--- config.mk ---
export PLATFORM = asap7
export DESIGN_NAME = ted_symbol_sched
export DESIGN_NICKNAME = d
export VERILOG_FILES = /design/src/rtl/msk_timing_pkg.sv /design/src/rtl/ted_lock_det.sv /design/src/rtl/ted_symbol_sched.sv
export SDC_FILE = /design/constraint.sdc
export NUM_CORES = 1
export LEC_CHECK = 0
export ABC_CLOCK_PERIOD_IN_PS = 1070
export BUFFER_PORTS_ARGS = -buffer_cell BUFx4_ASAP7_75t_R
export CAP_MARGIN = 20
export CORE_UTILIZATION = 45
export CORNER = TC
export CTS_CLUSTER_DIAMETER = 15
export CTS_CLUSTER_SIZE = 16
export DETAILED_ROUTE_END_ITERATION = 10
export PLACE_DENSITY = 0.75
export SLEW_MARGIN = 20
export SYNTH_ARGS = -nofsm -noshare
export SYNTH_HDL_FRONTEND = slang
export SYNTH_HIERARCHICAL = 1
export SYNTH_MINIMUM_KEEP_SIZE = 0
export SYNTH_SLANG_ARGS = --single-unit
export TNS_END_PERCENT = 20
--- constraint.sdc ---
# times in ps, capacitances in fF
create_clock -name clk -period 1070 [get_ports clk]
set_clock_uncertainty 15 [all_clocks]
set_input_delay 160.5 -clock clk [delete_from_list [all_inputs] [get_ports clk]]
set_output_delay 160.5 -clock clk [all_outputs]
set_load 2 [all_outputs]
--- src/rtl/msk_timing_pkg.sv ---
// Shared timing-recovery types and default parameter values.
package msk_timing_pkg;

  localparam int unsigned OSF_DEF         = 20;
  localparam int unsigned MID_DEF         = 10;
  localparam int unsigned ERR_W_DEF       = 32;
  localparam int unsigned LOCK_THRESH_DEF = 1000;
  localparam int unsigned LOCK_CNT_DEF    = 16;
  localparam int unsigned UNLOCK_CNT_DEF  = 4;

  typedef enum logic [1:0] {
    ACQ    = 2'd0,
    TRACK  = 2'd1,
    LOCKED = 2'd2
  } lock_state_t;

endpackage

--- src/rtl/ted_lock_det.sv ---
// Lock detector: counts consecutive good/bad timing-error samples.
module ted_lock_det
  import msk_timing_pkg::*;
#(
  parameter int unsigned ERR_W       = ERR_W_DEF,
  parameter int unsigned LOCK_THRESH = LOCK_THRESH_DEF,
  parameter int unsigned LOCK_CNT    = LOCK_CNT_DEF,
  parameter int unsigned UNLOCK_CNT  = UNLOCK_CNT_DEF
) (
  input  logic             clk,
  input  logic             reset,
  input  logic             err_valid,
  input  logic [ERR_W-1:0] err,
  output logic [1:0]       lock_state,
  output logic             locked
);

  localparam int unsigned G_W = $clog2(LOCK_CNT + 1);
  localparam int unsigned B_W = $clog2(UNLOCK_CNT + 1);
  localparam logic [ERR_W-1:0] ERR_MIN = {1'b1, {(ERR_W-1){1'b0}}};
  localparam logic [ERR_W-1:0] ERR_MAX = {1'b0, {(ERR_W-1){1'b1}}};

  lock_state_t      state_q;
  logic [G_W-1:0]   good_q;
  logic [B_W-1:0]   bad_q;
  logic             locked_q;
  logic [ERR_W-1:0] err_mag;
  logic             is_good;

  // Saturating magnitude: the most negative code maps to the most positive.
  always_comb begin
    err_mag = err;
    if (err == ERR_MIN) begin
      err_mag = ERR_MAX;
    end else if (err[ERR_W-1]) begin
      err_mag = ~err + ERR_W'(1);
    end
    is_good = (err_mag <= ERR_W'(LOCK_THRESH));
  end

  // Lock state machine, advanced once per err_valid pulse.
  always_ff @(posedge clk or posedge reset) begin
    if (reset) begin
      state_q  <= ACQ;
      good_q   <= '0;
      bad_q    <= '0;
      locked_q <= 1'b0;
    end else if (err_valid) begin
      case (state_q)
        ACQ, TRACK: begin
          if (!is_good) begin
            state_q <= TRACK;
            good_q  <= '0;
          end else if (good_q == G_W'(LOCK_CNT - 1)) begin
            state_q  <= LOCKED;
            locked_q <= 1'b1;
            good_q   <= '0;
            bad_q    <= '0;
          end else begin
            state_q <= TRACK;
            good_q  <= good_q + G_W'(1);
          end
        end
        LOCKED: begin
          if (is_good) begin
            bad_q <= '0;
          end else if (bad_q == B_W'(UNLOCK_CNT - 1)) begin
            state_q  <= TRACK;
            locked_q <= 1'b0;
            good_q   <= '0;
            bad_q    <= '0;
          end else begin
            bad_q <= bad_q + B_W'(1);
          end
        end
        default: begin
          state_q  <= ACQ;
          locked_q <= 1'b0;
          good_q   <= '0;
          bad_q    <= '0;
        end
      endcase
    end
  end

  assign lock_state = state_q;
  assign locked     = locked_q;

endmodule

--- src/rtl/ted_symbol_sched.sv ---
// Symbol timing scheduler: sample phase counter, TED strobes, phase adjust and lock status.
module ted_symbol_sched
  import msk_timing_pkg::*;
#(
  parameter int unsigned OSF         = OSF_DEF,
  parameter int unsigned MID         = MID_DEF,
  parameter int unsigned ERR_W       = ERR_W_DEF,
  parameter int unsigned LOCK_THRESH = LOCK_THRESH_DEF,
  parameter int unsigned LOCK_CNT    = LOCK_CNT_DEF,
  parameter int unsigned UNLOCK_CNT  = UNLOCK_CNT_DEF
) (
  input  logic                    clk,
  input  logic                    reset,
  input  logic                    sample_valid,
  input  logic                    err_valid,
  input  logic [ERR_W-1:0]        err,
  input  logic                    adj_req,
  input  logic                    adj_dir,
  output logic                    adj_ack,
  output logic                    early_stb,
  output logic                    mid_stb,
  output logic                    late_stb,
  output logic                    sym_stb,
  output logic [$clog2(OSF)-1:0]  phase,
  output logic [1:0]              lock_state,
  output logic                    locked
);

  localparam int unsigned PH_W = $clog2(OSF);
  localparam logic [PH_W-1:0] PH_LAST  = PH_W'(OSF - 1);
  localparam logic [PH_W-1:0] PH_EARLY = PH_W'(MID - 1);
  localparam logic [PH_W-1:0] PH_MID   = PH_W'(MID);
  localparam logic [PH_W-1:0] PH_LATE  = PH_W'(MID + 1);

  logic [PH_W-1:0] phase_q, phase_d;
  logic            pending_q, pending_d;
  logic            dir_q, dir_d;
  logic            hold_q, hold_d;
  logic            early_q, early_d;
  logic            mid_q, mid_d;
  logic            late_q, late_d;
  logic            sym_q, sym_d;
  logic            ack_q, ack_d;

  // Next phase, strobe decode and adjust handshake.
  always_comb begin
    phase_d   = phase_q;
    pending_d = pending_q;
    dir_d     = dir_q;
    hold_d    = hold_q;
    early_d   = 1'b0;
    mid_d     = 1'b0;
    late_d    = 1'b0;
    sym_d     = 1'b0;
    ack_d     = 1'b0;

    if (sample_valid) begin
      early_d = (phase_q == PH_EARLY);
      mid_d   = (phase_q == PH_MID);
      late_d  = (phase_q == PH_LATE);
      if (phase_q != PH_LAST) begin
        phase_d = phase_q + PH_W'(1);
      end else if (hold_q) begin
        // second sample at the last index of a retarded symbol
        sym_d   = 1'b1;
        phase_d = '0;
        hold_d  = 1'b0;
      end else if (pending_q && !dir_q) begin
        // retard: repeat the last index once more
        hold_d    = 1'b1;
        pending_d = 1'b0;
      end else begin
        sym_d   = 1'b1;
        phase_d = (pending_q && dir_q) ? PH_W'(1) : '0;
        if (pending_q) begin
          pending_d = 1'b0;
        end
      end
    end

    if (adj_req && !pending_q) begin
      pending_d = 1'b1;
      dir_d     = adj_dir;
      ack_d     = 1'b1;
    end
  end

  // Scheduler state and registered outputs.
  always_ff @(posedge clk or posedge reset) begin
    if (reset) begin
      phase_q   <= '0;
      pending_q <= 1'b0;
      dir_q     <= 1'b0;
      hold_q    <= 1'b0;
      early_q   <= 1'b0;
      mid_q     <= 1'b0;
      late_q    <= 1'b0;
      sym_q     <= 1'b0;
      ack_q     <= 1'b0;
    end else begin
      phase_q   <= phase_d;
      pending_q <= pending_d;
      dir_q     <= dir_d;
      hold_q    <= hold_d;
      early_q   <= early_d;
      mid_q     <= mid_d;
      late_q    <= late_d;
      sym_q     <= sym_d;
      ack_q     <= ack_d;
    end
  end

  assign phase     = phase_q;
  assign early_stb = early_q;
  assign mid_stb   = mid_q;
  assign late_stb  = late_q;
  assign sym_stb   = sym_q;
  assign adj_ack   = ack_q;

  ted_lock_det #(
    .ERR_W       (ERR_W),
    .LOCK_THRESH (LOCK_THRESH),
    .LOCK_CNT    (LOCK_CNT),
    .UNLOCK_CNT  (UNLOCK_CNT)
  ) u_lock_det (
    .clk        (clk),
    .reset      (reset),
    .err_valid  (err_valid),
    .err        (err),
    .lock_state (lock_state),
    .locked     (locked)
  );

endmodule

# Word level (Yosys, flattened, before mapping)

Cells that the tools add are included.

Register bits after elaboration: 24
Latch bits: 0
Bits in writable memories: 0
Memory bits (read-only): 0
Bits of input ports: 38
Output and inout port bits: 13
Word-level logic and storage cells: 90
Memories: 0

Add/sub/neg operators: 4
Multiply operators: 0
Divide/modulo/power cells: 0
Order comparisons: 1
Equal/unequal tests: 16
Shifts and indexed selects: 0
Muxes and demuxes: 40
Bitwise gates (word level): 2
Reductions and logical operators: 14

Operators with widths:

| operator              | count |
|---|---|
| $mux 32               | 2 |
| $mux 5                | 7 |
| $add 32x1->32 const B | 1 |
| $eq 32x32->1 const B  | 1 |
| $le 32x10->1 const B  | 1 |
| $not 32->32           | 1 |
| $eq 5x4->1 const B    | 4 |
| $mux 1                | 19 |
| $mux 3                | 4 |
| $add 5x1->5 const B   | 2 |
| $ne 2x1->1 const B    | 5 |
| $pmux 5 s2            | 1 |
| $reduce_and 3->1      | 3 |
| $mux 2                | 4 |
| $pmux 3 s2            | 1 |
| $ne 5x5->1 const B    | 1 |
| $reduce_and 5->1      | 1 |
| $pmux 2 s2            | 1 |
| $reduce_and 2->1      | 2 |
| $add 3x1->3 const B   | 1 |
| $eq 3x2->1 const B    | 1 |
| $logic_and 1x1->1     | 3 |
| $ne 3x3->1 const B    | 1 |
| $eq 2x1->1 const B    | 1 |
| other kinds (8)       | 9 |

# Logic depth before layout (Yosys ltp)

Gate-level depths: netlist (run 1).

Depth in word-level cells: 7
Gate-level depth with buffers: 11
Depth with buffers taken out: 9

# Hierarchy

Netlist (run 1), hierarchy kept.

Modules (own cells, without submodules):

| module           | instances | cells each | area each (µm²) | seq. area each (µm²) |
|---|---|---|---|---|
| ted_lock_det     | 1         | 196        | 22.934          | 4.170 |
| ted_symbol_sched | 1         | 62         | 9.317           | 4.928 |

# Worst setup path before layout (run 1)

Ideal clock, no wire load.

Path type: input-to-reg
From: input port err[12]
To: register u_lock_det.good_q[0]
Library setup time: 18.8 ps
Arrival time: 525.1 ps
Data required time: 1,036.2 ps
Slack: 511.1 ps
Stages: 11
Buffers on the path: 2
Path through: OR5x1 > BUFx6f > OR5x1 > OR3x2 > OA21x2 > XNOR2x2 > AND5x1 > AND3x2 > BUFx6f > AND4x2 > AO21x2

Longest elaborated chain between the ends: 7
Elaborated cells between the ends (all ways): 10
Those cells by class: add/sub (1); order compare (1); eq/ne (2); mux (4); bitwise (1); reduce/logical (1)

Ends and longest elaborated chain:

| what                                           | RTL line               | text |
|---|---|---|
| start, declared                                | ted_symbol_sched.sv:16 | `input logic [ERR_W-1:0] err,` |
| $not 32->32                                    | ted_lock_det.sv:36     | `err_mag = ~err + ERR_W'(1);` |
| $add 32x1->32                                  | ted_lock_det.sv:36     |  |
| $mux 32                                        | ted_lock_det.sv:35     | `end else if (err[ERR_W-1]) begin` |
| $mux 32 *                                      | ted_lock_det.sv:33     | `if (err == ERR_MIN) begin` |
| $le 32x10->1 *                                 | ted_lock_det.sv:38     | `is_good = (err_mag <= ERR_W'(LOCK_THRESH));` |
| $mux 5 or $ne 2x2->1 (tied branches)           | n/a                    |  |
| $pmux 5 s2 or $reduce_and 3->1 (tied branches) | n/a                    |  |
| end signal, assigned                           | ted_lock_det.sv:61     | `good_q <= good_q + G_W'(1);` |
| end, declared                                  | ted_lock_det.sv:24     | `logic [G_W-1:0] good_q;` |

Every way passes the cells marked *; elsewhere a longest branch is shown, timed or not.
A chain may end at the register's enable or synchronous reset.

# Worst setup path after layout (run 1)

From: input port err[3]
To: register u_lock_det.locked_q, in the netlist u_lock_det/locked

Longest elaborated chain between the ends: 7
Elaborated cells between the ends (all ways): 9
Those cells by class: add/sub (1); order compare (1); eq/ne (3); mux (2); bitwise (1); reduce/logical (1)

Ends and longest elaborated chain:

| what                                                      | RTL line           | text |
|---|---|---|
| $not 32->32                                               | ted_lock_det.sv:36 |  |
| $add 32x1->32                                             | ted_lock_det.sv:36 |  |
| $mux 32                                                   | ted_lock_det.sv:35 |  |
| $mux 32 *                                                 | ted_lock_det.sv:33 |  |
| $le 32x10->1 *                                            | ted_lock_det.sv:38 |  |
| $ne 2x1->1 (no source line) or $ne 2x2->1 (tied branches) | n/a                |  |
| $reduce_and 5->1 (no source line) *                       | n/a                |  |
| end signal, assigned                                      | ted_lock_det.sv:47 | `locked_q <= 1'b0;` |
| end signal, assigned                                      | ted_lock_det.sv:56 | `locked_q <= 1'b1;` |
| end signal, assigned                                      | ted_lock_det.sv:69 | `locked_q <= 1'b0;` |
| end, declared                                             | ted_lock_det.sv:26 | `logic locked_q;` |

Marks and branches as above.

==> qor.yml, run 1 <==
synth:
  async_reset_ff_share_pct: 100
  yosys_warnings: 33
  synth.cell_area_sq_um: 32.3
  yosys_most_used_dff: "DFFASRHQNx1"
  ys_seq_area_share_pct: 28.2
  synth_area_leader_cell: "DFFASRHQNx1"
  ys_ff_latch: 24
  synth_comb_area_leader: "simple AND/OR/NAND/NOR gates"
  synth_xor_area_share_pct: 4.97
  yosys.area_share.simple_pct: 33.1
  yosysUniqueCellTypes: 47
  syn_avg_cell_area_sq_um: 0.125
  synth.most_common_cell: "INVx1"
  synth_top_cell_area_share_pct: 28.2
  synthCells: 258
  synthTopCellsByCount: "INVx1, DFFASRHQNx1, OR4x1, OR3x1, OA21x2"
  yosys-top-cells-area: "DFFASRHQNx1, OR4x1, INVx1"
  synth-compound-area-share_pct: 24.6
  yosys.area_share.adder_pct: 0
cells_and_area:
  drive_gt1_share_pct: 39.9
  final_nets: 362
  antenna_cells: 0
  layout.cells.non_filler: 385
  fin_area_sq_um: 39.5
  area_growth_pct: 22.3
hold_path:
  hold_depth: 1
  worstHoldPathType: "reg -> reg"
floorplanning:
  die_h_microns: 10.5
  initial_core_util_pct: 45.7
  ios: 51
  die_area_sq_um: 110
  die_x_microns: 10.5
  core_sq_um: 70.5
  row_count: 31
global_routing:
  grt_overflow: 0
  grt_usage_pct: 7.30
  grt_pass1_wl_mm: 1.07
  grt_pass1_vias: 2498
  grt_max_degree: 26
clock_network:
  holdBufCountCts: 0
  cts_buffer_depth: 2
  cts_tree: "done"
  numCtsBuffers: 3
  clock_sinks: 24
  cts-root-buf: "BUFx2"
  cts-resized-gates: 0
  clkTransAtPathRegs_ps: 41
  insertion_delay_ps: 50
  cts_max_level: 1
  cts_setup_buffers: 0
routing:
  num_vias: 2646
  wirelength_microns: 642
  drtAntennaViolNets: 0
  drt_iter0_drc: 54
  first_pass_iters: 2
  drc_errors: 0
  viasPerCell: 6.87
  wl_per_cell_microns: 1.67
placed_design:
  numPlacedInstances: 381
  gp_congestion: 0.532
  pre_cts_slack_ps: 457
  postPlaceCellArea_sq_um: 39.2
  hpwl_microns: 537
  port_buffers: 50
status:
  outcome: "finished, final reports clean"
power:
  power_switching_w: 0.0000304
  p_leak_nw: 30.2
  combPwrFrac_pct: 46.8
  power.share.clock_pct: 15.1
  switching_share_pct: 40.1
  seqPwrFrac_pct: 38.1
  power_density_mw_per_mm2: 1920
  p_int_w: 0.0000454
  irDropWorstVdd_v: 0.000578
sta:
  whs_ps: 38.5
  drv_slew: 0
  max_slew_margin_pct: 65.6
  tns_ps: 0
  post-route-period-util_pct: 52.6
  setup_violations: 0
  fmax_mhz: 1780
  fin_crit_ps: 563
  setup_ws_ps: 507
  final_hold_viol_count: 0
  worst_slew_pin_slew_ps: 110
  rsz0062_at_grt: "no"
flow_run:
  drv_cap: 0
worst_setup_path:
  end_kind: "register"
  crit_type: "in -> reg"
  worstPathMaxFanout: 13
  cp.arrival_ps: 582
  cp.required_ps: 1089
  reg2reg_depth: 4
  critPathLaunchType: "input pin"
metrics by stage:
stage | power (W) | util (%)
after floorplan | 0.0000526 | -
after global routing | 0.0000791 | 56.0
after CTS | 0.0000763 | 56.0
after detailed placement | 0.0000651 | 55.5
final | 0.0000758 | 56.0
after global placement | 0.0000649 | 55.5
worst max-delay path: stages:
cell and delay [ps]:
BUFx4 25, OR5x1 84, OR4x1 51, OR3x2 43, OA21x2 28, XNOR2x2 28
AND5x1 40, AND3x2 46, AND5x1 48, OA22x2 25
worst paths after layout:
| kind | from | end | slack (ps) |
|---|---|---|---|
| worst max-delay path | err[3] | u_lock_det/locked | 507 |
| worst max register to register | u_lock_det/good_q[0] | u_lock_det/locked | 823 |
| worst min-delay path | u_lock_det/bad_q[2] | u_lock_det/bad_q[2] | 39 |
| max in group asynchronous | reset | phase[2] | 892 |
| worst min register to register | u_lock_det/bad_q[2] | u_lock_det/bad_q[2] | 39 |
| min in group asynchronous | reset | u_lock_det/good_q[1] | 114 |
flip-flops by register name (all words and copies together), names as in the netlist:
signal / count
adj_ack: 1
u_lock_det/bad_q: 3
phase: 5
late_stb: 1
early_stb: 1
mid_stb: 1
u_lock_det/good_q: 5
sym_stb: 1
pending_q: 1
u_lock_det/lock_state: 2
hold_q: 1
dir_q: 1
u_lock_det/locked: 1
layout by cell type, fill, tap and decap left out, types with 6 or more instances in the layout:
master and n:
NAND2x1 8, AND3x1 7, OR4x1 18, OR5x1 8
AND2x2 8, DFFASRHQNx1 24, NOR2x1 8, XNOR2x2 9
OR3x1 14, AOI21x1 7, TIEHIx1 24, OAI21x1 6
AO21x1 10, INVx1 40, BUFx4 50, OA211x2 10
OA21x2 13, OR2x2 6
kinds of logic (layout without fill, tap and decap cells):
| family | count (synthesis) | count (layout) |
|---|---|---|
| simple gates | 103 | 103 |
| other cells | 2 | 24 |
| buf+inv | 53 | 96 |
| compound gates | 66 | 66 |
| xor+xnor | 10 | 10 |
| flops | 24 | 24 |
per-layer routing:
layer	vias to the layer above	GRT usage (%)	wire length (microns)
M7	-	0	0
M5	0	2.52	29
M3	137	14.6	309
M4	32	2.42	53
M6	0	0	0
M1	1043	-	-
M2	1434	16.1	249
power by group through the flow:
stage          combinational, W  clock [W]  sequential, W
6_report              0.0000355  0.0000114      0.0000289
4_1_cts               0.0000355  0.0000120      0.0000288
2_1_floorplan         0.0000235          0      0.0000291
5_1_grt               0.0000373  0.0000126      0.0000292
3_3_place_gp          0.0000353          0      0.0000296
3_5_place_dp          0.0000355          0      0.0000296
cell type report:
| type | instances | area [sq um] |
|---|---|---|
| clock buffer | 3 | 0.219 |
| tap | 62 | 1.81 |
| tie | 24 | 1.05 |
| timing repair buffer | 50 | 5.10 |
| multi-input combinational | 179 | 20.2 |
| clock inverter | 1 | 0.0729 |
| inverter | 42 | 1.88 |
| fill | 388 | 31.1 |
| sequential | 24 | 9.10 |
(Power assumes the default switching activity.)
==> run 2: changes to the inputs <==
--- a/config.mk
+++ b/config.mk
@@ -5,7 +5,7 @@
 export SDC_FILE = /design/constraint.sdc
 export NUM_CORES = 1
 export LEC_CHECK = 0
-export ABC_CLOCK_PERIOD_IN_PS = 1070
+export ABC_CLOCK_PERIOD_IN_PS = 455
 export BUFFER_PORTS_ARGS = -buffer_cell BUFx4_ASAP7_75t_R
 export CAP_MARGIN = 20
 export CORE_UTILIZATION = 45
@@ -13,7 +13,7 @@
 export CTS_CLUSTER_DIAMETER = 15
 export CTS_CLUSTER_SIZE = 16
 export DETAILED_ROUTE_END_ITERATION = 10
-export PLACE_DENSITY = 0.75
+export PLACE_DENSITY = 0.77
 export SLEW_MARGIN = 20
 export SYNTH_ARGS = -nofsm -noshare
 export SYNTH_HDL_FRONTEND = slang
==> constraint.sdc (replaced) <==
# times in ps, capacitances in fF
create_clock -name clk -period 455 [get_ports clk]
set_clock_uncertainty 15 [all_clocks]
set_input_delay 68.25 -clock clk [delete_from_list [all_inputs] [get_ports clk]]
set_output_delay 68.25 -clock clk [all_outputs]
set_load 2 [all_outputs]
==> run 2 against run 1 <==
- critical path depth increased by 1
- die area stayed put
- register-to-register slack got worse by 610 ps
- power rose by 140%
- clock power is 140% higher
- largest power group unchanged
==> qor.yml, run 2 (synthesis gave the netlist of run 1 again) <==
worst_setup_path:
  path_cells: "BUFx4 -> OR5x1 -> BUFx6f -> OR4x1 -> OR3x2 -> OA21x2 -> XNOR2x2 -> AND5x1 -> AND3x2 -> AND5x1 -> OA22x2"
  cp.arrival_ps: 457  # -125 ps
  cp.required_ps: 476  # -614 ps
  cpPeakStageDelay_ps: 55  # -29 ps
  slowest_stage: "OR5x1"
  critPathLaunchType: "input pin"
  crit_type: "in -> reg"
  cp_common_cell: "AND5x1"
  cp_num_buf_inv: 2  # +1
  worstPathMaxFanout: 10  # -3
  path_delay_family: "simple AND/OR/NAND/NOR gates"
  end_kind: "register"
global_routing:
  grt_pass1_vias: 2784  # +11%
  grt_usage_pct: 8.17  # +0.87 points
  grt_pass1_wl_mm: 1.19  # +11%
  grt_max_degree: 19  # -27%
  grt_overflow: 0  # unchanged
cells_and_area:
  final_common_cell: "BUFx4"
  final_nets: 405  # +12%
  drive_gt1_share_pct: 47.0  # +7.1 points
  final_cell_mix: "BUFx4, BUFx3, INVx1"
  area_growth_pct: 34.4
  layout.cells.non_filler: 428  # +11%
  antenna_cells: 0  # unchanged
clock_network:
  holdBufCountCts: 0  # unchanged
  clkTransAtPathRegs_ps: 42  # about the same
  cts_buffer_depth: 2  # unchanged
  cts_max_level: 1  # unchanged
  insertion_delay_ps: 50  # about the same
  numCtsBuffers: 3  # unchanged
  cts-root-buf: "BUFx2"
  cts_setup_buffers: 0  # unchanged
  cts-resized-gates: 0  # unchanged
  cts_tree: "done"
  clock_sinks: 24  # unchanged
routing:
  drt_iter0_drc: 87  # +61%
  viasPerCell: 6.54  # -4.9%
  drc_errors: 0  # unchanged
  wirelength_microns: 708  # +10%
  first_pass_iters: 2  # unchanged
  wl_per_cell_microns: 1.65  # -0.80%
  num_vias: 2798  # +5.7%
  drtAntennaViolNets: 0  # unchanged
sta:
  final_hold_viol_count: 0  # unchanged
  post-route-period-util_pct: 96.0
  fmax_mhz: 2290
  max_slew_margin_pct: 65.7  # +0.13 points
  worst_slew_pin_slew_ps: 110  # -0.430 ps
  setup_ws_ps: 18.4  # -489 ps
  drv_slew: 0  # unchanged
  fin_crit_ps: 437
  rsz0062_at_grt: "no"
  setup_violations: 0  # unchanged
  tns_ps: 0  # unchanged
power:
  power.share.clock_pct: 14.6  # -0.5 points
  p_int_w: 0.000112  # +150%
  irDropWorstVdd_v: 0.00208  # +260%
  power_density_mw_per_mm2: 4260  # +120%
  power_switching_w: 0.0000728  # +140%
  seqPwrFrac_pct: 36.7  # -1.4 points
  p_leak_nw: 36.6  # +21%
  combPwrFrac_pct: 48.6  # +1.8 points
  switching_share_pct: 39.5  # -0.66 points
hold_path:
  worstHoldPathType: "in -> async"
placed_design:
  hpwl_microns: 614  # +14%
  port_buffers: 50  # unchanged
  gp_congestion: 0.566  # +6.3%
  pre_cts_slack_ps: -35.1  # -492 ps
  numPlacedInstances: 424  # +11%
floorplanning:
  core_sq_um: 70.5  # unchanged
  die_x_microns: 10.5  # unchanged
  die_area_sq_um: 110  # unchanged
  initial_core_util_pct: 45.7  # unchanged
  ios: 51  # unchanged
  row_count: 31  # unchanged
  die_h_microns: 10.5  # unchanged
flow_run:
  drv_cap: 0  # unchanged
status:
  outcome: "finished, final reports clean"
==> run 2: changes by cell type in the layout (fill, tap and decap cells not counted), sizes merged <==
cell,before,now
BUF,53,96
==> run 2: metal layers <==
layer	global-route usage, %	routed length (microns)
M4	2.24	66
M5	2.29	26
M2	17.3	244
M6	0	0
M7	0	0
M3	17.7	370
==> run 2: worst register-to-register path, stage by stage (launching register included) <==
cell	delay, ps
DFFASRHQNx1	89
OR4x1	52
OA21x2	37
BUFx3	24
AOI22x1	12
==> run 2: worst paths after layout <==
check	start	endpoint	slack, ps	cells past startpoint
max in group asynchronous	reset	phase[2]	369	2
min in group clk	adj_req	adj_ack	25	2
worst min-delay path	reset	u_lock_det/good_q[0]	23	2
worst max-delay path	err[6]	u_lock_det/locked	18	11
worst min register to register	u_lock_det/bad_q[2]	u_lock_det/bad_q[2]	39	1
worst max register to register	u_lock_det/bad_q[0]	u_lock_det/lock_state[0]	211	4
==> run 2: cell type report <==
class,instances,area (sq um)
Tap cell,62,1.81
Timing Repair Buffer,93,8.98
Inverter,42,1.88
Clock inverter,1,0.0729
Fill cell,382,27.2
Sequential cell,24,9.10
Tie cell,24,1.05
Multi-Input combinational cell,179,20.2
Clock buffer,3,0.219
==> run 2: power groups by stage <==
stage / Clock, W / Combinational, W / Sequential (W)
2_1_floorplan: 0 / 0.0000553 / 0.0000684
3_3_place_gp: 0 / 0.0000886 / 0.0000694
3_5_place_dp: 0 / 0.0000895 / 0.0000696
4_1_cts: 0.0000278 / 0.0000897 / 0.0000678
5_1_grt: 0.0000297 / 0.0000940 / 0.0000688
6_report: 0.0000270 / 0.0000897 / 0.0000677
==> run 2: through the flow <==
step	power [W]	instance area, sq um	utilization, %	hold WS [ps]
floorplan	0.000124	33.2	-	38.5
global route	0.000192	43.3	61.5	21.5
detailed placement	0.000159	43.0	61.0	41.3
global placement	0.000158	43.0	61.0	40.9
finish	0.000184	43.3	61.5	22.5
CTS	0.000185	43.3	61.5	23.0
==> run 3: changes to the inputs <==
--- a/config.mk
+++ b/config.mk
@@ -13,6 +13,7 @@
 export CTS_CLUSTER_DIAMETER = 15
 export CTS_CLUSTER_SIZE = 16
 export DETAILED_ROUTE_END_ITERATION = 10
+export MAX_ROUTING_LAYER = M5
 export PLACE_DENSITY = 0.77
 export SLEW_MARGIN = 20
 export SYNTH_ARGS = -nofsm -noshare
==> run 3 against run 2 <==
- die area did not move
- largest power group unchanged
- non-clock buffer count stayed put
- final cell count did not move
- highest routed layer unchanged
- register-to-register slack about the same
- utilization stayed put
==> qor.yml, run 3 (synthesis gave the netlist of run 1 again) <==
cells_and_area:
  final_nets: 405  # unchanged
  drive_gt1_share_pct: 47.0  # unchanged
  area_growth_pct: 34.4  # unchanged
  final_common_cell: "BUFx4"
  final_cell_mix: "BUFx4, BUFx3, INVx1"
  antenna_cells: 0  # unchanged
floorplanning:
  row_count: 31  # unchanged
  initial_core_util_pct: 45.7  # unchanged
  die_area_sq_um: 110  # unchanged
  ios: 51  # unchanged
  die_h_microns: 10.5  # unchanged
  core_sq_um: 70.5  # unchanged
  die_x_microns: 10.5  # unchanged
clock_network:
  cts-root-buf: "BUFx2"
  cts_setup_buffers: 0  # unchanged
  clkTransAtPathRegs_ps: 43  # about the same
  clock_sinks: 24  # unchanged
  holdBufCountCts: 0  # unchanged
  insertion_delay_ps: 49  # about the same
  numCtsBuffers: 3  # unchanged
  cts_tree: "done"
  cts_buffer_depth: 2  # unchanged
  cts_max_level: 1  # unchanged
  cts-resized-gates: 0  # unchanged
worst_setup_path:
  path_cells: "BUFx4 -> OR5x1 -> BUFx6f -> OR4x1 -> OR3x2 -> OA21x2 -> XNOR2x2 -> AND5x1 -> AND3x2 -> AND5x1 -> OA22x2"
  cp_num_buf_inv: 2  # unchanged
  end_kind: "register"
  cp_common_cell: "AND5x1"
  r2r_end: "u_lock_det/lock_state[0]"
  r2r_setup_slack_ps: 211  # about the same
  slowest_stage: "OR5x1"
  cpPeakStageDelay_ps: 53  # about the same
  reg2reg_from: "u_lock_det/bad_q[0]"
  critPathLaunchType: "input pin"
  cp.arrival_ps: 455  # -2 ps
  worstPathMaxFanout: 10  # unchanged
  crit_type: "in -> reg"
  reg2reg_depth: 4  # unchanged
  cp.required_ps: 476  # about the same
  path_delay_family: "simple AND/OR/NAND/NOR gates"
routing:
  m3_length_microns: 363  # -1.9%
  drtAntennaViolNets: 0  # unchanged
  wl_m4_microns: 54  # -18%
  drc_errors: 0  # unchanged
  drt-m2-wl_microns: 258  # +5.7%
  first_pass_iters: 3  # +1
  wirelength_microns: 698  # -1.4%
  wl_per_cell_microns: 1.63  # -1.4%
  num_vias: 2808  # +0.36%
  viasPerCell: 6.56  # +0.36%
  drt_iter0_drc: 73  # -16%
power:
  irDropWorstVdd_v: 0.00202  # -3.1%
  p_leak_nw: 36.6  # unchanged
  power_density_mw_per_mm2: 4260  # +0.14%
  p_total_w: 0.000185  # +0.14%
hold_path:
  worstHoldPathType: "in -> async"
sta:
  max_slew_margin_pct: 65.6  # -0.15 points
  post-route-period-util_pct: 95.4  # -0.56 points
  worst_slew_pin_slew_ps: 110  # +0.478 ps
  setup_violations: 0  # unchanged
  whs_ps: 21.9  # -0.604 ps
  fin_crit_ps: 434  # -2.56 ps
  drv_slew: 0  # unchanged
  fmax_mhz: 2300  # +0.59%
  rsz0062_at_grt: "no"
  final_hold_viol_count: 0  # unchanged
global_routing:
  grt_pass1_vias: 2766  # -0.65%
  grt_pass1_wl_mm: 1.19  # -0.50%
  grt_overflow: 0  # unchanged
  grt_max_degree: 19  # unchanged
  grt_usage_pct: 10.5  # +2.4 points
status:
  outcome: "finished, final reports clean"
placed_design:
  port_buffers: 50  # unchanged
  hpwl_microns: 597  # -2.8%
  gp_congestion: 0.623  # +10%
flow_run:
  drv_cap: 0  # unchanged
run 3: stage by stage:
stage | cell area (sq um) | utilization [%] | setup TNS (ps) | setup slack (ps) | cells
after floorplan | 33.2 | - | -12.6 | -3.88 | 280
after global placement | 43.0 | 61.0 | -230 | -29.9 | 424
after detailed placement | 43.0 | 61.0 | -266 | -32.8 | 424
after CTS | 43.3 | 61.5 | 0 | 22.6 | 428
after global routing | 43.3 | 61.5 | 0 | 17.5 | 428
final | 43.3 | 61.5 | 0 | 21.0 | 428
run 3: layout make-up:
| cell class | count | area [sq um] |
|---|---|---|
| inverter | 42 | 1.88 |
| tap | 62 | 1.81 |
| timing repair buffer | 93 | 8.98 |
| sequential | 24 | 9.10 |
| clock inverter | 1 | 0.0729 |
| multi-input combinational | 179 | 20.2 |
| tie | 24 | 1.05 |
| fill | 383 | 27.2 |
| clock buffer | 3 | 0.219 |
run 3: power breakdown:
group	switching, W	internal [W]	total [W]
logic	0.0000422	0.0000472	0.0000895
registers	0.0000114	0.0000565	0.0000679
clock network	0.0000194	0.00000780	0.0000272
run 3: metal layers:
metal  GRT usage (%)  vias up  part of all wire [%]
M7                 -        -                     0
M2              17.3     1507                    37
M5              1.91        0                   3.2
M4              1.98       28                   7.7
M1                 -     1129                     -
M6                 -        0                     0
M3              17.8      144                    52
run 3: worst max path at each step:
stage                 from                    to  slack [ps]  cells past startpoint
global route        err[6]     u_lock_det/locked          17                     11
CTS                 err[6]     u_lock_det/locked          23                     11
floorplan           err[8]  u_lock_det/good_q[0]          -4                     11
finish              err[6]     u_lock_det/locked          21                     11
detailed placement  err[6]     u_lock_det/locked         -33                     11
global placement    err[6]     u_lock_det/locked         -30                     11
